===== src/rtl/cpu_types_pkg.sv =====
// Shared pipeline types: operand/register typedefs plus the forwarding
// select and hazard FSM encodings used by the forwarding/hazard unit.
package cpu_types_pkg;

    localparam int XLEN      = 32;
    localparam int NREG_BITS = 5;

    typedef logic [NREG_BITS-1:0] regbits_t;
    typedef logic [XLEN-1:0]      word_t;

    // Operand source per read port, newest producer wins
    typedef enum logic [1:0] {
        FWD_RF   = 2'd0,
        FWD_MEM  = 2'd1,
        FWD_WB   = 2'd2,
        FWD_HIST = 2'd3
    } fwd_sel_t;

    // Informative hazard state, never gates stall by itself
    typedef enum logic [1:0] {
        HZ_IDLE      = 2'd0,
        HZ_LU_BUBBLE = 2'd1,
        HZ_MEM_WAIT  = 2'd2
    } hz_state_t;

endpackage


===== src/rtl/forwarding_hazard_unit_if.sv =====
// Pipeline-side bundle of the forwarding/hazard unit: stage tags in,
// forwarded operands, stall and stall counter out.
interface forwarding_hazard_unit_if
    import cpu_types_pkg::*;
#(
    parameter int DATA_W = 32,
    parameter int REG_AW = 5,
    parameter int NRD    = 2,
    parameter int CNT_W  = 32
);
    logic                    flush;
    logic [NRD*REG_AW-1:0]   rs_addr;
    logic [NRD-1:0]          rs_used;
    logic                    ex_wen;
    logic                    ex_is_load;
    logic [REG_AW-1:0]       ex_waddr;
    logic                    mem_wen;
    logic                    mem_is_load;
    logic [REG_AW-1:0]       mem_waddr;
    logic [DATA_W-1:0]       mem_wdata;
    logic                    mem_ready;
    logic                    wb_wen;
    logic [REG_AW-1:0]       wb_waddr;
    logic [DATA_W-1:0]       wb_wdata;
    logic [2*NRD-1:0]        fwd_sel;
    logic [NRD*DATA_W-1:0]   fwd_data;
    logic                    stall;
    logic [CNT_W-1:0]        stall_cycles;
    hz_state_t               hz_state;

    modport master (
        output flush, rs_addr, rs_used,
        output ex_wen, ex_is_load, ex_waddr,
        output mem_wen, mem_is_load, mem_waddr, mem_wdata, mem_ready,
        output wb_wen, wb_waddr, wb_wdata,
        input  fwd_sel, fwd_data, stall, stall_cycles, hz_state
    );

    modport slave (
        input  flush, rs_addr, rs_used,
        input  ex_wen, ex_is_load, ex_waddr,
        input  mem_wen, mem_is_load, mem_waddr, mem_wdata, mem_ready,
        input  wb_wen, wb_waddr, wb_wdata,
        output fwd_sel, fwd_data, stall, stall_cycles, hz_state
    );

endinterface


===== src/rtl/fwd_port_mux.sv =====
// One operand read port: picks the newest in-flight producer of rs_addr
// and flags load-use and MEM-wait hazards for that port.
module fwd_port_mux
    import cpu_types_pkg::*;
#(
    parameter int DATA_W     = 32,
    parameter int REG_AW     = 5,
    parameter int HIST_DEPTH = 1
) (
    input  logic [REG_AW-1:0]                  i_rs_addr,
    input  logic                               i_rs_used,
    input  logic                               i_ex_wen,
    input  logic                               i_ex_is_load,
    input  logic [REG_AW-1:0]                  i_ex_waddr,
    input  logic                               i_mem_wen,
    input  logic                               i_mem_is_load,
    input  logic                               i_mem_ready,
    input  logic [REG_AW-1:0]                  i_mem_waddr,
    input  logic [DATA_W-1:0]                  i_mem_wdata,
    input  logic                               i_wb_wen,
    input  logic [REG_AW-1:0]                  i_wb_waddr,
    input  logic [DATA_W-1:0]                  i_wb_wdata,
    input  logic [HIST_DEPTH-1:0]              i_hist_vld,
    input  logic [HIST_DEPTH-1:0][REG_AW-1:0]  i_hist_addr,
    input  logic [HIST_DEPTH-1:0][DATA_W-1:0]  i_hist_data,
    output fwd_sel_t                           o_sel,
    output logic [DATA_W-1:0]                  o_data,
    output logic                               o_lu_haz,
    output logic                               o_mw_haz
);
    logic w_rd_ok;
    logic w_mem_hit;
    logic w_wb_hit;

    // r0 is hardwired zero, so it never matches a producer
    assign w_rd_ok   = i_rs_used && (i_rs_addr != '0);
    assign w_mem_hit = w_rd_ok && i_mem_wen && (i_mem_waddr == i_rs_addr);
    assign w_wb_hit  = w_rd_ok && i_wb_wen  && (i_wb_waddr  == i_rs_addr);
    assign o_mw_haz  = w_mem_hit && i_mem_is_load && !i_mem_ready;
    assign o_lu_haz  = w_rd_ok && i_ex_wen && i_ex_is_load && (i_ex_waddr == i_rs_addr);

    // Newest producer wins; a MEM load without data blocks older sources
    // because they would hand out a stale value
    always_comb begin
        o_sel  = FWD_RF;
        o_data = '0;
        if (w_mem_hit) begin
            if (!o_mw_haz) begin
                o_sel  = FWD_MEM;
                o_data = i_mem_wdata;
            end
        end else if (w_wb_hit) begin
            o_sel  = FWD_WB;
            o_data = i_wb_wdata;
        end else begin
            // Walk oldest to newest so entry 0 (newest) has the last word
            for (int k = HIST_DEPTH - 1; k >= 0; k--) begin
                if (w_rd_ok && i_hist_vld[k] && (i_hist_addr[k] == i_rs_addr)) begin
                    o_sel  = FWD_HIST;
                    o_data = i_hist_data[k];
                end
            end
        end
    end

endmodule


===== src/rtl/forwarding_hazard_unit.sv =====
// Forwarding and hazard unit: per-port operand muxes, post-WB history,
// informative hazard FSM and saturating stall-cycle counter.
module forwarding_hazard_unit
    import cpu_types_pkg::*;
#(
    parameter int DATA_W     = 32,
    parameter int REG_AW     = 5,
    parameter int NRD        = 2,
    parameter int HIST_DEPTH = 1,
    parameter int CNT_W      = 32
) (
    input  logic                     CLK,
    input  logic                     RST,
    forwarding_hazard_unit_if.slave  bus
);
    logic [HIST_DEPTH-1:0]             r_hist_vld;
    logic [HIST_DEPTH-1:0][REG_AW-1:0] r_hist_addr;
    logic [HIST_DEPTH-1:0][DATA_W-1:0] r_hist_data;
    hz_state_t                         r_state;
    hz_state_t                         w_state_nxt;
    logic [CNT_W-1:0]                  r_stall_cnt;

    fwd_sel_t                          w_sel [NRD];
    logic [NRD-1:0][DATA_W-1:0]        w_data;
    logic [NRD-1:0]                    w_lu_haz;
    logic [NRD-1:0]                    w_mw_haz;
    logic [2*NRD-1:0]                  w_sel_flat;
    logic                              w_lu;
    logic                              w_mw;
    logic                              w_stall;
    logic                              w_push_vld;

    for (genvar gi = 0; gi < NRD; gi++) begin : g_port
        fwd_port_mux #(
            .DATA_W     (DATA_W),
            .REG_AW     (REG_AW),
            .HIST_DEPTH (HIST_DEPTH)
        ) u_mux (
            .i_rs_addr     (bus.rs_addr[gi*REG_AW +: REG_AW]),
            .i_rs_used     (bus.rs_used[gi]),
            .i_ex_wen      (bus.ex_wen),
            .i_ex_is_load  (bus.ex_is_load),
            .i_ex_waddr    (bus.ex_waddr),
            .i_mem_wen     (bus.mem_wen),
            .i_mem_is_load (bus.mem_is_load),
            .i_mem_ready   (bus.mem_ready),
            .i_mem_waddr   (bus.mem_waddr),
            .i_mem_wdata   (bus.mem_wdata),
            .i_wb_wen      (bus.wb_wen),
            .i_wb_waddr    (bus.wb_waddr),
            .i_wb_wdata    (bus.wb_wdata),
            .i_hist_vld    (r_hist_vld),
            .i_hist_addr   (r_hist_addr),
            .i_hist_data   (r_hist_data),
            .o_sel         (w_sel[gi]),
            .o_data        (w_data[gi]),
            .o_lu_haz      (w_lu_haz[gi]),
            .o_mw_haz      (w_mw_haz[gi])
        );
    end

    assign w_lu       = |w_lu_haz;
    assign w_mw       = |w_mw_haz;
    assign w_stall    = !RST && !bus.flush && (w_lu || w_mw);
    assign w_push_vld = bus.wb_wen && (bus.wb_waddr != '0);

    // Flatten per-port selects onto the output bus
    always_comb begin
        w_sel_flat = '0;
        for (int i = 0; i < NRD; i++) begin
            w_sel_flat[2*i +: 2] = w_sel[i];
        end
    end

    assign bus.fwd_sel      = RST ? '0 : w_sel_flat;
    assign bus.fwd_data     = RST ? '0 : w_data;
    assign bus.stall        = w_stall;
    assign bus.stall_cycles = r_stall_cnt;
    assign bus.hz_state     = r_state;

    // History shifts every cycle, stall or not, so a WB write stays
    // visible for exactly HIST_DEPTH cycles after it leaves WB
    always_ff @(posedge CLK) begin
        for (int k = HIST_DEPTH - 1; k >= 1; k--) begin
            r_hist_addr[k] <= r_hist_addr[k-1];
            r_hist_data[k] <= r_hist_data[k-1];
        end
        r_hist_addr[0] <= bus.wb_waddr;
        r_hist_data[0] <= bus.wb_wdata;
        if (RST || bus.flush) begin
            r_hist_vld <= '0;
        end else begin
            for (int k = HIST_DEPTH - 1; k >= 1; k--) begin
                r_hist_vld[k] <= r_hist_vld[k-1];
            end
            r_hist_vld[0] <= w_push_vld;
        end
    end

    // Hazard state register
    always_ff @(posedge CLK) begin
        if (RST || bus.flush) begin
            r_state <= HZ_IDLE;
        end else begin
            r_state <= w_state_nxt;
        end
    end

    // Hazard next-state: tracks why the pipe is stalled, for debug
    always_comb begin
        w_state_nxt = r_state;
        case (r_state)
            HZ_IDLE: begin
                if (w_lu)      w_state_nxt = HZ_LU_BUBBLE;
                else if (w_mw) w_state_nxt = HZ_MEM_WAIT;
            end
            HZ_LU_BUBBLE: begin
                w_state_nxt = w_mw ? HZ_MEM_WAIT : HZ_IDLE;
            end
            HZ_MEM_WAIT: begin
                if (bus.mem_ready) w_state_nxt = HZ_IDLE;
            end
            default: w_state_nxt = HZ_IDLE;
        endcase
    end

    // Saturating count of stalled cycles
    always_ff @(posedge CLK) begin
        if (RST) begin
            r_stall_cnt <= '0;
        end else if (w_stall && (r_stall_cnt != {CNT_W{1'b1}})) begin
            r_stall_cnt <= r_stall_cnt + 1'b1;
        end
    end

endmodule


===== src/flat_wrapper.sv =====
// flat-port wrapper written by rule: the top's interface ports become plain ports
module forwarding_hazard_unit_flat import cpu_types_pkg::*;
#(
    parameter int DATA_W     = 32,
    parameter int REG_AW     = 5,
    parameter int NRD        = 2,
    parameter int HIST_DEPTH = 1,
    parameter int CNT_W      = 32
)
  (CLK, RST, bus_flush, bus_rs_addr, bus_rs_used, bus_ex_wen, bus_ex_is_load, bus_ex_waddr, bus_mem_wen, bus_mem_is_load, bus_mem_waddr, bus_mem_wdata, bus_mem_ready, bus_wb_wen, bus_wb_waddr, bus_wb_wdata, bus_fwd_sel, bus_fwd_data, bus_stall, bus_stall_cycles, bus_hz_state);
  forwarding_hazard_unit_if #(.DATA_W(DATA_W), .REG_AW(REG_AW), .NRD(NRD), .CNT_W(CNT_W)) bus_i ();
  input  logic CLK;
  input  logic RST;
  input wire logic [$bits(bus_i.flush)-1:0] bus_flush;
  input wire logic [$bits(bus_i.rs_addr)-1:0] bus_rs_addr;
  input wire logic [$bits(bus_i.rs_used)-1:0] bus_rs_used;
  input wire logic [$bits(bus_i.ex_wen)-1:0] bus_ex_wen;
  input wire logic [$bits(bus_i.ex_is_load)-1:0] bus_ex_is_load;
  input wire logic [$bits(bus_i.ex_waddr)-1:0] bus_ex_waddr;
  input wire logic [$bits(bus_i.mem_wen)-1:0] bus_mem_wen;
  input wire logic [$bits(bus_i.mem_is_load)-1:0] bus_mem_is_load;
  input wire logic [$bits(bus_i.mem_waddr)-1:0] bus_mem_waddr;
  input wire logic [$bits(bus_i.mem_wdata)-1:0] bus_mem_wdata;
  input wire logic [$bits(bus_i.mem_ready)-1:0] bus_mem_ready;
  input wire logic [$bits(bus_i.wb_wen)-1:0] bus_wb_wen;
  input wire logic [$bits(bus_i.wb_waddr)-1:0] bus_wb_waddr;
  input wire logic [$bits(bus_i.wb_wdata)-1:0] bus_wb_wdata;
  output wire logic [$bits(bus_i.fwd_sel)-1:0] bus_fwd_sel;
  output wire logic [$bits(bus_i.fwd_data)-1:0] bus_fwd_data;
  output wire logic [$bits(bus_i.stall)-1:0] bus_stall;
  output wire logic [$bits(bus_i.stall_cycles)-1:0] bus_stall_cycles;
  output wire logic [$bits(bus_i.hz_state)-1:0] bus_hz_state;
  assign bus_i.flush = bus_flush;
  assign bus_i.rs_addr = bus_rs_addr;
  assign bus_i.rs_used = bus_rs_used;
  assign bus_i.ex_wen = bus_ex_wen;
  assign bus_i.ex_is_load = bus_ex_is_load;
  assign bus_i.ex_waddr = bus_ex_waddr;
  assign bus_i.mem_wen = bus_mem_wen;
  assign bus_i.mem_is_load = bus_mem_is_load;
  assign bus_i.mem_waddr = bus_mem_waddr;
  assign bus_i.mem_wdata = bus_mem_wdata;
  assign bus_i.mem_ready = bus_mem_ready;
  assign bus_i.wb_wen = bus_wb_wen;
  assign bus_i.wb_waddr = bus_wb_waddr;
  assign bus_i.wb_wdata = bus_wb_wdata;
  assign bus_fwd_sel = bus_i.fwd_sel;
  assign bus_fwd_data = bus_i.fwd_data;
  assign bus_stall = bus_i.stall;
  assign bus_stall_cycles = bus_i.stall_cycles;
  assign bus_hz_state = bus_i.hz_state;
  forwarding_hazard_unit #(.DATA_W(DATA_W), .REG_AW(REG_AW), .NRD(NRD), .HIST_DEPTH(HIST_DEPTH), .CNT_W(CNT_W)) u_core (.CLK(CLK), .RST(RST), .bus(bus_i));
endmodule

===== config.mk =====
export PLATFORM = ihp-sg13g2
export DESIGN_NAME = forwarding_hazard_unit_flat
export DESIGN_NICKNAME = d
export VERILOG_FILES = /design/src/rtl/cpu_types_pkg.sv /design/src/rtl/forwarding_hazard_unit_if.sv /design/src/rtl/fwd_port_mux.sv /design/src/rtl/forwarding_hazard_unit.sv /design/src/flat_wrapper.sv
export SDC_FILE = /design/constraint.sdc
export NUM_CORES = 1
export LEC_CHECK = 0
export BUFFER_PORTS_ARGS = -buffer_cell sg13g2_buf_2
export CORE_ASPECT_RATIO = 2
export CORE_MARGIN = 30
export CORE_UTILIZATION = 45
export DETAILED_ROUTE_END_ITERATION = 6
export PLACE_DENSITY_LB_ADDON = 0.1
export REMOVE_ABC_BUFFERS = 1
export SYNTH_ARGS = -nofsm -noshare
export SYNTH_HDL_FRONTEND = slang
export SYNTH_SLANG_ARGS = --single-unit

===== constraint.sdc =====
create_clock -name CLK -period 1.3 [get_ports CLK]
set_input_delay 0.065 -clock CLK [delete_from_list [all_inputs] [get_ports CLK]]
set_output_delay 0.065 -clock CLK [all_outputs]
set_load 0.02 [all_outputs]

===== ihp-sg13g2_excerpts/config.mk =====
# Excerpt of ihp-sg13g2/config.mk
# The design's config.mk overrides what is set with ?=.
export DONT_USE_CELLS += \
sg13g2_lgcp_1 \
sg13g2_sighold \
sg13g2_slgcp_1 \
sg13g2_dfrbp_2
export IO_PLACER_V ?= Metal2
export IO_PLACER_H ?= Metal3
export CORE_MARGIN ?= 17.5
export PLACE_DENSITY ?= 0.65
export MIN_ROUTING_LAYER    ?= Metal2
export MAX_ROUTING_LAYER    ?= Metal5

===== ihp-sg13g2_excerpts/tech.lef =====
# Excerpt of ihp-sg13g2/lef/sg13g2_tech.lef
LAYER Metal1
  TYPE ROUTING ;
  DIRECTION HORIZONTAL ;
  PITCH 0.42 ;
  WIDTH 0.16 ;
END Metal1
LAYER Metal2
  TYPE ROUTING ;
  DIRECTION VERTICAL ;
  PITCH 0.48 ;
  WIDTH 0.20 ;
END Metal2
LAYER Metal3
  TYPE ROUTING ;
  DIRECTION HORIZONTAL ;
  PITCH 0.42 ;
  WIDTH 0.20 ;
END Metal3
LAYER Metal4
  TYPE ROUTING ;
  DIRECTION VERTICAL ;
  PITCH 0.48 ;
  WIDTH 0.20 ;
END Metal4
LAYER Metal5
  TYPE ROUTING ;
  DIRECTION HORIZONTAL ;
  PITCH 0.42 ;
  WIDTH 0.20 ;
END Metal5
# Excerpt of ihp-sg13g2/lef/sg13g2_stdcell.lef
SITE CoreSite
  CLASS CORE ;
  SIZE 0.48 BY 3.78 ;
END CoreSite

===== ihp-sg13g2_excerpts/setRC.tcl =====
# Excerpt of ihp-sg13g2/setRC.tcl
# kohm/um and pF/um, for estimates until the routed wires are extracted.
set_layer_rc -layer Metal2 -resistance 2.53519E-03 -capacitance 1.69121E-04
set_layer_rc -layer Metal3 -resistance 1.54329E-03 -capacitance 1.82832E-04
set_layer_rc -layer Metal4 -resistance 6.31424E-04 -capacitance 1.66454E-04
set_layer_rc -layer Metal5 -resistance 6.84051E-04 -capacitance 8.57431E-05
set_wire_rc -signal -resistance 2.07259E-03 -capacitance 1.73072E-04
set_wire_rc -clock -resistance 2.48603E-03 -capacitance 1.44812E-04

===== ihp-sg13g2_excerpts/cells.lib =====
/* An excerpt, not the whole library; the values are those that the flow read. Cells: for some kinds
   of gate, the type with the most total area after synthesis of run 1. It also covers part of the
   worst setup path after layout of run 1. Delay tables are given for some arcs of that path. Of an
   arc's conditions, only those that set its delay on the path are kept. Further tables are
   examples, with their first few index points only. Everything else is left out. */
/* ihp-sg13g2/lib/sg13g2_stdcell_typ_1p20V_25C.lib */
library (sg13g2_stdcell_typ_1p20V_25C) {
  delay_model : table_lookup;
  capacitive_load_unit (1,pf);
  leakage_power_unit : "1pW";
  time_unit : "1ns";
  voltage_unit : "1V";
  nom_temperature : 25;
  nom_voltage : 1.2;
  operating_conditions (sg13g2_stdcell_typ_1p20V_25C) {
    process : 1;
    temperature : 25;
    voltage : 1.2;
  }
  lu_table_template (TIMING_DELAY_7x7ds1) {
    variable_1 : input_net_transition;
    variable_2 : total_output_net_capacitance;
  }
  power_lut_template (passive_POWER_7x1ds1) {
    variable_1 : input_transition_time;
  }
  cell (sg13g2_a221oi_1) {
    area : 14.5152;
    cell_leakage_power : 157.856;
    pin (Y) {
      direction : "output";
      function : "!((A1*A2)+(B1*B2)+C1)";
      max_capacitance : 0.3;
    }
    pin (A1) {
      direction : "input";
      capacitance : 0.00296655;
    }
    pin (A2) {
      direction : "input";
      capacitance : 0.00300247;
    }
    pin (B1) {
      direction : "input";
      capacitance : 0.00292453;
    }
    pin (B2) {
      direction : "input";
      capacitance : 0.00302059;
    }
    pin (C1) {
      direction : "input";
      capacitance : 0.0028559;
    }
  }
  cell (sg13g2_dfrbpq_1) {
    area : 48.9888;
    cell_leakage_power : 510.516;
    pin (Q) {
      direction : "output";
      function : "IQ";
      max_capacitance : 0.3;
    }
    pin (CLK) {
      direction : "input";
      capacitance : 0.00276968;
      internal_power () {
        rise_power (passive_POWER_7x1ds1) {
          index_1 ("0.0186, 0.0966");
          values ( \
            "0.0110468, 0.0106605" \
          );
        }
      }
    }
    pin (D) {
      direction : "input";
      capacitance : 0.00141962;
    }
    pin (RESET_B) {
      direction : "input";
      capacitance : 0.00508666;
    }
    ff (IQ,IQN) {
      clear : "RESET_B'";
      clocked_on : "CLK";
      next_state : "D";
    }
  }
  cell (sg13g2_nand3_1) {
    area : 9.072;
    cell_leakage_power : 87.1848;
    pin (Y) {
      direction : "output";
      function : "!(A*B*C)";
      max_capacitance : 0.3;
    }
    pin (A) {
      direction : "input";
      capacitance : 0.00287977;
    }
    pin (B) {
      direction : "input";
      capacitance : 0.00300949;
    }
    pin (C) {
      direction : "input";
      capacitance : 0.00297917;
    }
  }
  cell (sg13g2_nor2b_2) {
    area : 12.7008;
    pin (Y) {
      direction : "output";
      function : "!(A+!B_N)";
      max_capacitance : 0.6;
      timing () {
        related_pin : "B_N";
        timing_sense : positive_unate;
        timing_type : combinational;
        cell_rise (TIMING_DELAY_7x7ds1) {
          index_1 ("0.0186, 0.0966, 0.174, 0.3294, 0.6408, 1.263, 2.5074");
          index_2 ("0.001, 0.0468, 0.078, 0.1296, 0.216, 0.36, 0.6");
          values ( \
            "0.0785573, 0.213982, 0.30378, 0.452294, 0.700361, 1.11411, 1.80351", \
            "0.116584, 0.252127, 0.34221, 0.490906, 0.739416, 1.15316, 1.84362", \
            "0.14183, 0.278166, 0.368214, 0.51686, 0.765546, 1.17908, 1.86885", \
            "0.178896, 0.316831, 0.406917, 0.555457, 0.803968, 1.21797, 1.90772", \
            "0.230183, 0.372619, 0.462722, 0.611102, 0.859727, 1.27363, 1.96328", \
            "0.299348, 0.451771, 0.541562, 0.690273, 0.938432, 1.35275, 2.04218", \
            "0.39223, 0.563752, 0.653312, 0.801278, 1.05065, 1.46385, 2.15312" \
          );
        }
      }
    }
    pin (A) {
      direction : "input";
      capacitance : 0.00567165;
    }
    pin (B_N) {
      direction : "input";
      capacitance : 0.00268047;
    }
  }
  cell (sg13g2_xor2_1) {
    area : 14.5152;
    cell_leakage_power : 184.817;
    pin (X) {
      direction : "output";
      function : "(A^B)";
      max_capacitance : 0.3;
      timing () {
        related_pin : "B";
        timing_sense : positive_unate;
        timing_type : combinational;
        when : "!A";
        cell_fall (TIMING_DELAY_7x7ds1) {
          index_1 ("0.0186, 0.0966, 0.174, 0.3294, 0.6408, 1.263, 2.5074");
          index_2 ("0.001, 0.0234, 0.039, 0.0648, 0.108, 0.18, 0.3");
          values ( \
            "0.0809645, 0.141876, 0.177067, 0.234528, 0.330408, 0.490294, 0.756544", \
            "0.112178, 0.174534, 0.210026, 0.267472, 0.363279, 0.522967, 0.78912", \
            "0.133433, 0.197358, 0.233275, 0.290774, 0.386687, 0.546587, 0.812502", \
            "0.163567, 0.230612, 0.266597, 0.324382, 0.420676, 0.5805, 0.846538", \
            "0.203263, 0.277128, 0.313833, 0.37142, 0.467291, 0.6271, 0.893498", \
            "0.253888, 0.337879, 0.376417, 0.43392, 0.530161, 0.689753, 0.955462", \
            "0.313236, 0.417072, 0.460775, 0.52154, 0.618794, 0.779204, 1.04564" \
          );
        }
      }
    }
    pin (A) {
      direction : "input";
      capacitance : 0.00574527;
    }
    pin (B) {
      direction : "input";
      capacitance : 0.00513561;
    }
  }
}

The excerpt's cells in the synthesized netlist of run 1
instances and area
  cell              count  total area (um^2)
  dfrbpq_1          72     3527.2
  a221oi_1          69     1001.5
  xor2_1            32     464.5
  nand3_1           38     344.7
  other types (28)  390    3699.5
  total             601    9037.5

Cell delays on the worst setup path of the routed design of run 1
Extracted parasitics: loads include the wires, and delays are computed at the effective capacitance, not at the whole load.

start of the path
  kind = reg2out
  clock arrival at the launching flip-flop = 0.2921 ns

arcs
  cell      timing arc  edge in and out  wire delay to the input (ns)  input transition (ns)  load capacitance (pF)  cell delay (ns)
  dfrbpq_2  CLK->Q      rise->fall       0.0000                        0.0283                 0.0117                 0.1860
  xor2_1    B->X        fall->fall       0.0000                        0.0313                 0.0108                 0.1126
  nor4_2    A->Y        fall->rise       0.0001                        0.0828                 0.0058                 0.1609
  and4_1    A->X        rise->rise       0.0001                        0.1139                 0.0130                 0.1940
  nor2b_2   B_N->Y      rise->rise       0.0002                        0.0759                 0.0135                 0.1436
  buf_8     A->X        rise->rise       0.0001                        0.0790                 0.0526                 0.1051
  buf_8     A->X        rise->rise       0.0012                        0.0402                 0.0225                 0.0747
  a221oi_1  B1->Y       rise->fall       0.0003                        0.0252                 0.0073                 0.0752
  a21oi_1   B1->Y       fall->rise       0.0001                        0.0894                 0.0101                 0.1260
  buf_2     A->X        rise->rise       0.0002                        0.1136                 0.0328                 0.1479

end of the path
  arrival time = 1.6215 ns
  data required time = 1.2350 ns
  path slack = -0.3865 ns

==> results of run 1 <==
-- per-layer routing --
layer,up-vias,wire length (um),GRT usage (%)
Metal1,3149,-,-
Metal3,278,14000,15.5
Metal2,2993,15300,24.0
Metal5,-,27,0
Metal4,7,1340,0.107
-- registers in the layout, summed over array words and instances, names as in the netlist --
register,count
u_core.bus.hz_state,2
u_core.r_hist_vld,1
u_core.r_hist_data,32
u_core.bus.stall_cycles,32
u_core.r_hist_addr,5
-- cells by family (layout without fill, tap and decap cells) --
group / after synthesis / after routing / synth area share [%]
simple gates: 201 / 201 / 20.6
flops: 72 / 72 / 39.0
buf+inv: 96 / 489 / 9.05
compound gates: 188 / 188 / 24.1
mux: 7 / 7 / 1.41
xor+xnor: 36 / 36 / 5.78
other cells: 1 / 72 / 0.0803
-- stage by stage --
stage	total power (W)	instance area [um2]	setup WS [ns]
floorplan	0.00323	8900	-1.01
global placement	0.00350	12500	-0.130
detailed placement	0.00352	12500	-0.161
CTS	0.00625	14500	-0.347
global route	0.00641	14700	-0.471
finish	0.00623	14700	-0.387
-- critical path, cell delays in order (launching register included) --
cell and delay [ns]:
dfrbpq_2 0.19, xor2_1 0.11, nor4_2 0.16, and4_1 0.19
nor2b_2 0.14, buf_8 0.11, buf_8 0.07, a221oi_1 0.08
a21oi_1 0.13, buf_2 0.15
-- layout make-up --
type	instances	area, um2
inverter	30	163
fill	878	4930
timing repair buffer	434	4660
clock inverter	8	43.5
tie	72	523
multi-input combinational	432	5020
clock buffer	17	749
sequential	72	3530
-- synth_stat cells, drive strengths merged (6+ instances only) --
library cell,n
dfrbpq,72
nor3,15
nor4,25
or2,8
a21oi,92
and4,7
nor2b,11
xor2,32
and3,6
nor2,21
mux2,7
a221oi,69
nand4,15
nand2,47
buf,66
inv,30
a21o,23
nand3,38
-- power by group through the flow --
| stage | Sequential [W] | Combinational [W] | Clock [W] |
|---|---|---|---|
| 2_1_floorplan | 0.00306 | 0.000172 | 0 |
| 3_3_place_gp | 0.00306 | 0.000447 | 0 |
| 3_5_place_dp | 0.00306 | 0.000460 | 0 |
| 4_1_cts | 0.00304 | 0.000547 | 0.00267 |
| 5_1_grt | 0.00304 | 0.000613 | 0.00275 |
| 6_report | 0.00304 | 0.000567 | 0.00262 |
-- how the worst max path moves through the flow --
stage / from / end / cells after the start
6_report: u_core.r_hist_addr[2] / bus_fwd_data[45] / 9
5_1_grt: u_core.r_hist_addr[1] / bus_fwd_data[9] / 9
4_1_cts: u_core.r_hist_addr[2] / bus_fwd_data[48] / 9
3_5_place_dp: bus_rs_addr[9] / u_core.bus.stall_cycles[9] / 10
3_3_place_gp: bus_rs_addr[9] / bus_fwd_data[57] / 10
2_1_floorplan: bus_rs_addr[7] / u_core.bus.stall_cycles[12] / 6
-- what timing repair did --
action	4_1_cts	5_1_grt
setup endpoints to repair	101	101
hold endpoints to repair	42	0
hold buffers	40	0
resized for setup	71	19
setup buffers	9	12
pin swaps	66	35
==> run_results.csv, run 1 <==
group,metric,value,unit
run_status,status,"finished with violations",
run_status,violations,"fanout limit, setup timing",
floorplan,die_h,260,um
cells_and_area,layout_common_cells,"buf_2, buf_1, a21oi_1",
cells_and_area,nets,1159,
cells_and_area,n_antenna_cell,0,
global_route,grt_max_degree,17,
cells_and_area,area_growth,62.6,%
timing,fin_ws,-0.387,ns
min_path,whs_path_depth,3,
global_route,overflow,0,
yosys,syn-mean-instance-area,15.0,um2
cells_and_area,layout.cells.non_filler,1065,
yosys,yosysTopAreaCell,"dfrbpq_1",
yosys,synth_cells,601,
critical_path,cp.arrival,1.62,ns
global_route,track_usage,9.69,%
drt,drt_first_pass_iters,4,
clock_tree,cts_sinks,72,
drt,routed_wl,30700,um
yosys,ys_top_cells_by_area,"dfrbpq_1, a221oi_1, a21oi_1",
floorplan,die_w,160,um
yosys,yosysSeqAreaShare,39.0,%
min_path,min_path_type,"in2reg",
clock_tree,clk_latency,0.29,ns
drt,postRouteAntennaNets,0,
drt,num_vias,6427,
yosys,synth_warnings,1,
clock_tree,htreeDepth,4,
cells_and_area,final_common_cell,"buf_2",
pwr,p_switching,0.00107,W
min_path,min_to,"u_core.r_hist_vld",
pwr,cellLeakagePower,433,nW
timing,clock.fmax,593,MHz
critical_path,crit_type,"reg2out",
timing,max_slew_margin,90.5,%
yosys,yosys_register_bits,72,
timing,finalCritPeriodShare,130,%
timing,rsz0062_at_grt,"true",
critical_path,ff2ff_path_depth,10,
timing,setup_viol,99,
floorplan,std_cell_rows,52,
pwr,p_comb_share,9.1,%
placed_design,portBuffers,202,
clock_tree,clock_path_buffers,2,
yosys,synth_area,9040,um2
yosys,yosysUniqueCellTypes,32,
timing,drv_fanout,1,
cells_and_area,drive_above_1_share,33.1,%
floorplan,io_pins,203,
critical_path,critical_path.max_fanout,7,
drt,via_per_inst,6.03,
timing,hold_ws,0.0954,ns
pwr,p_sw_share,17.2,%
min_path,min_from,"bus_wb_waddr[3]",
drt,drc_errors,0,
pwr,peakVddDrop,0.0114,V
floorplan,initial_core_util,46.1,%
timing,tightest_slew,0.238,ns
yosys,synthFlopType,"dfrbpq_1",
clock_tree,clkTransAtPathRegs,0.03,ns
yosys,synth_top_area_share,39.0,%
critical_path,crit_path_start_kind,"register",
timing,period_needed,1.69,ns
global_route,grt_pass1_wl,45300,um
global_route,grt_pass1_vias,6339,
run,drv_cap,0,
drt,drtIter0Drc,402,
clock_tree,numCtsBuffers,17,
critical_path,cp-end-kind,"output pin",
clock_tree,cts_tree,"built",
critical_path,reg2reg_slack,-0.17,ns
timing,fin_skew,0.00606,ns
placed_design,globalplace.congestion,0.620,
floorplan,core,19600,um2
pwr,internal-power,0.00516,W
floorplan,dieArea,41700,um2
pwr,pwr-share-clk,42.1,%
critical_path,worstPathRequired,1.24,ns
timing,maxSlewViolCount,0,
cells_and_area,finish.utilization,74.9,%
pwr,p_seq_share,48.8,%
drt,wl_per_cell,28.8,um
floorplan,tapCellCount,0,
placed_design,dpl.cell_count,982,
critical_path,rr_endpoint,"u_core.bus.stall_cycles[19]",
placed_design,hpwl,24300,um
pwr,pwr_density_cell,424,nW/um2
timing,finalHoldViolCount,0,
clock_tree,cts-root-buf,"buf_8",
timing,tns,-24.53,ns
global_route,antenna_found_initial,0,
critical_path,reg2reg_from,"u_core.bus.stall_cycles[0]",
(Power assumes the default switching activity.)
==> run 2: changes to the inputs <==
--- a/config.mk
+++ b/config.mk
@@ -10,7 +10,7 @@
 export CORE_MARGIN = 30
 export CORE_UTILIZATION = 45
 export DETAILED_ROUTE_END_ITERATION = 6
-export PLACE_DENSITY_LB_ADDON = 0.1
+export PLACE_DENSITY = 0.86
 export REMOVE_ABC_BUFFERS = 1
 export SYNTH_ARGS = -nofsm -noshare
 export SYNTH_HDL_FRONTEND = slang
==> run_results.csv, run 2 (synthesis gave the netlist of run 1 again) <==
group,metric,value,unit
cells_and_area,fillers,755,
critical_path,crit_path_start_kind,"register",
clock_tree,numCtsBuffers,17,
timing,finalHoldViolCount,0,
timing,fin_skew,0.00655,ns
critical_path,crit_type,"reg2out",
drt,drtIter0Drc,747,
cells_and_area,drive_above_1_share,33.5,%
pwr,cellLeakagePower,436,nW
timing,tns,-24.87,ns
placed_design,hpwl,25900,um
cells_and_area,layout_common_cells,"buf_2, buf_1, a21oi_1",
timing,maxSlewViolCount,0,
global_route,track_usage,11.2,%
floorplan,dieArea,41700,um2
drt,drc_errors,0,
cells_and_area,nets,1200,
run_status,violations,"fanout limit, setup timing",
timing,period_needed,1.65,ns
floorplan,core,19600,um2
cells_and_area,area_growth,67.4,%
pwr,peakVddDrop,0.00878,V
cells_and_area,n_antenna_cell,0,
clock_tree,clk_latency,0.30,ns
global_route,antenna_found_initial,0,
timing,tightest_slew,0.472,ns
clock_tree,cts_tree,"built",
timing,setup_viol,99,
global_route,overflow,0,
drt,routed_wl,36900,um
global_route,grt_pass1_wl,51200,um
min_path,min_path_type,"in2reg",
floorplan,initial_core_util,46.1,%
critical_path,cp.arrival,1.59,ns
timing,drv_fanout,1,
placed_design,portBuffers,202,
clock_tree,clkTransAtPathRegs,0.03,ns
global_route,grt_pass1_vias,6610,
critical_path,worstPathRequired,1.24,ns
placed_design,globalplace.congestion,0.609,
drt,via_per_inst,6.52,
floorplan,die_h,260,um
global_route,grt_max_degree,17,
run_status,status,"finished with violations",
run,drv_cap,0,
timing,rsz0062_at_grt,"true",
drt,num_vias,7216,
clock_tree,clock_path_buffers,2,
drt,postRouteAntennaNets,0,
timing,clock.fmax,605,MHz
critical_path,critical_path.max_fanout,7,
timing,fin_ws,-0.352,ns
drt,drt_first_pass_iters,5,
timing,max_slew_margin,81.2,%
clock_tree,cts_sinks,72,
timing,finalCritPeriodShare,127,%
floorplan,die_w,160,um
floorplan,io_pins,203,
cells_and_area,finish.utilization,77.1,%
floorplan,tapCellCount,0,
cells_and_area,final_common_cell,"buf_2",
pwr,pwr_density_cell,419,nW/um2
clock_tree,htreeDepth,4,
drt,wl_per_cell,33.4,um
critical_path,cp-end-kind,"output pin",
floorplan,std_cell_rows,52,
clock_tree,cts-root-buf,"buf_8",
run 2: cell types whose count changed in the layout (fill, tap and decap cells not counted), moves of 3 or more:
cell	delta
buf_1	+31
nor2_1	+3
a21oi_1	-3
buf_8	+5
a21oi_2	+3
nor4_2	+3
nor2_2	-3
nor4_1	-3
buf_2	+5
run 2: what timing repair did:
action,CTS,global route
pin swaps,59,53
hold buffers,39,0
endpoints found under the hold margin,39,0
resized for setup,63,51
setup buffers,20,31
setup endpoints to repair,101,102
run 2: layer usage:
layer	wire length, um	vias up	GRT usage (%)
Metal1	-	3229	-
Metal2	18300	3422	29.4
Metal3	14500	555	15.3
Metal4	4110	10	1.81
Metal5	11	-	0
run 2: layout make-up:
| cell class | count | area [um2] | share of cell area, % |
|---|---|---|---|
| Clock inverter | 8 | 43.5 | 0.288 |
| Clock buffer | 17 | 749 | 4.95 |
| Multi-Input combinational cell | 432 | 5060 | 33.5 |
| Inverter | 30 | 163 | 1.08 |
| Tie cell | 72 | 523 | 3.45 |
| Sequential cell | 72 | 3540 | 23.4 |
| Timing Repair Buffer | 475 | 5050 | 33.4 |
run 2: worst max-delay path, cell delays in order (launching register included):
cell      delay, ns
dfrbpq_1       0.19
xor2_1         0.12
nor4_2         0.14
and4_1         0.16
nor2b_2        0.12
buf_8          0.11
buf_2          0.09
a221oi_1       0.09
a21oi_1        0.13
buf_2          0.14
run 2: power by group:
group / switching [W] / internal (W)
logic: 0.000315 / 0.000293
registers: 0.0000215 / 0.00302
clock network: 0.000834 / 0.00186
run 2: worst paths after layout:
path,startpoint,cells past startpoint,to,slack (ns)
max reg2reg,u_core.bus.stall_cycles[2],10,u_core.bus.stall_cycles[19],-0.33
max,u_core.r_hist_addr[1],9,bus_fwd_data[11],-0.35
min reg2reg,u_core.bus.hz_state[0],1,u_core.bus.hz_state[0],0.29
min,bus_wb_waddr[3],3,u_core.r_hist_vld,0.06
run 2: per-stage QoR:
stage	total power, W	cells	hold slack (ns)	setup slack, ns	instance area [um2]
6_report	0.00634	1106	0.0646	-0.352	15100
3_3_place_gp	0.00351	1000	0.170	-0.208	12600
3_5_place_dp	0.00353	1000	0.171	-0.271	12600
5_1_grt	0.00651	1106	0.0708	-0.423	15100
4_1_cts	0.00628	1082	0.0528	-0.296	14600
2_1_floorplan	0.00323	606	0.0972	-1.01	8900
==> run 3: changes to the inputs <==
--- a/config.mk
+++ b/config.mk
@@ -15,3 +15,4 @@
 export SYNTH_ARGS = -nofsm -noshare
 export SYNTH_HDL_FRONTEND = slang
 export SYNTH_SLANG_ARGS = --single-unit
+export TNS_END_PERCENT = 5
==> run_results.csv, run 3 (synthesis gave the netlist of run 1 again) <==
group,metric,value,unit
cells_and_area,seq_area,3540,um2
drt,routed_wl,33900,um
drt,via_per_inst,6.36,
global_route,antenna_found_initial,0,
critical_path,reg2reg_from,"u_core.bus.stall_cycles[2]",
clock_tree,cts-root-buf,"buf_8",
critical_path,cp-end-kind,"output pin",
cells_and_area,drive_above_1_share,30.2,%
placed_design,place_ws,-0.271,ns
min_path,whs_path_depth,3,
critical_path,reg2reg_slack,-0.18,ns
clock_tree,clk_latency,0.30,ns
cells_and_area,multi_input_area,4840,um2
clock_tree,numCtsBuffers,17,
clock_tree,cts_sinks,72,
clock_tree,clkTransAtPathRegs,0.03,ns
cells_and_area,area_growth,59.2,%
global_route,track_usage,10.8,%
floorplan,dieArea,41700,um2
floorplan,initial_core_util,46.1,%
floorplan,io_pins,203,
cells_and_area,fin_area,14400,um2
timing,fin_skew,0.00403,ns
cells_and_area,layout.cells.non_filler,1070,
timing,period_needed,1.62,ns
drt,drt_first_pass_iters,5,
pwr,pwr_density_cell,438,nW/um2
run,drv_cap,0,
critical_path,ff2ff_path_depth,9,
critical_path,crit_type,"reg2out",
placed_design,dpl.cell_count,1000,
global_route,overflow,0,
run_status,violations,"fanout limit, setup timing",
floorplan,die_h,260,um
critical_path,slowest_delay,0.19,ns
critical_path,path_cells,"xor2_1 -> nor4_2 -> and4_1 -> nor2b_2 -> buf_8 -> buf_16 -> a221oi_1 -> a21oi_1 -> buf_2",
placed_design,hpwl,25900,um
min_path,min_from,"bus_wb_waddr[3]",
critical_path,cp.arrival,1.56,ns
timing,hold_ws,0.0646,ns
critical_path,critical_path.max_fanout,8,
timing,finalCritPeriodShare,125,%
clock_tree,cts_tree,"built",
cells_and_area,final_common_cell,"buf_2",
floorplan,core,19600,um2
timing,finalHoldViolCount,0,
global_route,grt_pass1_wl,49400,um
clock_tree,htreeDepth,4,
timing,tns,-22.34,ns
floorplan,std_cell_rows,52,
cells_and_area,fillers,857,
critical_path,startpoint,"u_core.r_hist_addr[4]",
placed_design,place_area,12600,um2
timing,clock.fmax,616,MHz
global_route,grt_max_degree,17,
timing,fin_ws,-0.323,ns
timing,max_slew_margin,81.5,%
timing,drv_fanout,1,
timing,setup_viol,101,
drt,drtIter0Drc,702,
timing,maxSlewViolCount,0,
floorplan,die_w,160,um
drt,postRouteAntennaNets,0,
drt,wl_per_cell,31.7,um
clock_tree,clock_path_buffers,2,
critical_path,crit_path_start_kind,"register",
min_path,min_path_type,"in2reg",
timing,rsz0062_at_grt,"true",
drt,num_vias,6801,
placed_design,portBuffers,202,
global_route,grt_pass1_vias,6430,
cells_and_area,nets,1164,
pwr,peakVddDrop,0.00892,V
timing,tightest_slew,0.464,ns
cells_and_area,layout_common_cells,"buf_2, buf_1, a21oi_1",
floorplan,tapCellCount,0,
pwr,cellLeakagePower,458,nW
critical_path,worstPathRequired,1.24,ns
drt,drc_errors,0,
placed_design,globalplace.congestion,0.609,
cells_and_area,n_antenna_cell,0,
run_status,status,"finished with violations",
critical_path,crit_slowest_cell,"dfrbpq_2",
-- run 3: path summary, 6_finish.rpt --
kind                                       to
hold reg to reg        u_core.bus.hz_state[0]
setup reg to reg  u_core.bus.stall_cycles[16]
setup / recovery             bus_fwd_data[41]
hold / removal              u_core.r_hist_vld
-- run 3: cell type report --
class                      instances  share of cell area [%]
tie                               72                    3.63
clock buffer                      17                    5.21
multi-input combinational        432                    33.7
clock inverter                     8                   0.303
sequential                        72                    24.6
timing repair buffer             439                    31.5
inverter                          30                    1.14
-- run 3: timing repair --
item                                    in CTS  in global routing
endpoints found under the setup margin     101                101
setup buffers                                4                  2
endpoints found under the hold margin       39                  0
pin swaps                                   26                 12
gates resized for setup                     33                 15
hold buffers                                39                  0
-- run 3: per-stage QoR --
| stage | power [W] | utilization (%) |
|---|---|---|
| 2_1_floorplan | 0.00323 | - |
| 4_1_cts | 0.00628 | 72.8 |
| 3_3_place_gp | 0.00351 | 64.3 |
| 5_1_grt | 0.00647 | 73.3 |
| 6_report | 0.00629 | 73.3 |
| 3_5_place_dp | 0.00353 | 64.3 |
-- run 3: power by group --
part           internal (W)  switching [W]
clock network       0.00186       0.000814
logic              0.000277       0.000301
registers           0.00302      0.0000223
total               0.00516        0.00114
-- run 3: worst max-delay path: cells and delay by family, from the launching register on --
family / cells / cell delay [ns]
flops: 1 / 0.19
simple gates: 3 / 0.44
xor+xnor: 1 / 0.10
buf+inv: 3 / 0.34
compound gates: 2 / 0.19
-- run 3: per-layer routing --
| layer | part of all wire [%] | GRT usage, % | vias up | wire length, um |
|---|---|---|---|---|
| Metal5 | 0.035 | 0 | - | 12 |
| Metal3 | 40 | 14.9 | 494 | 13700 |
| Metal4 | 9.7 | 1.58 | 6 | 3290 |
| Metal1 | - | - | 3154 | - |
| Metal2 | 50 | 28.3 | 3147 | 16900 |
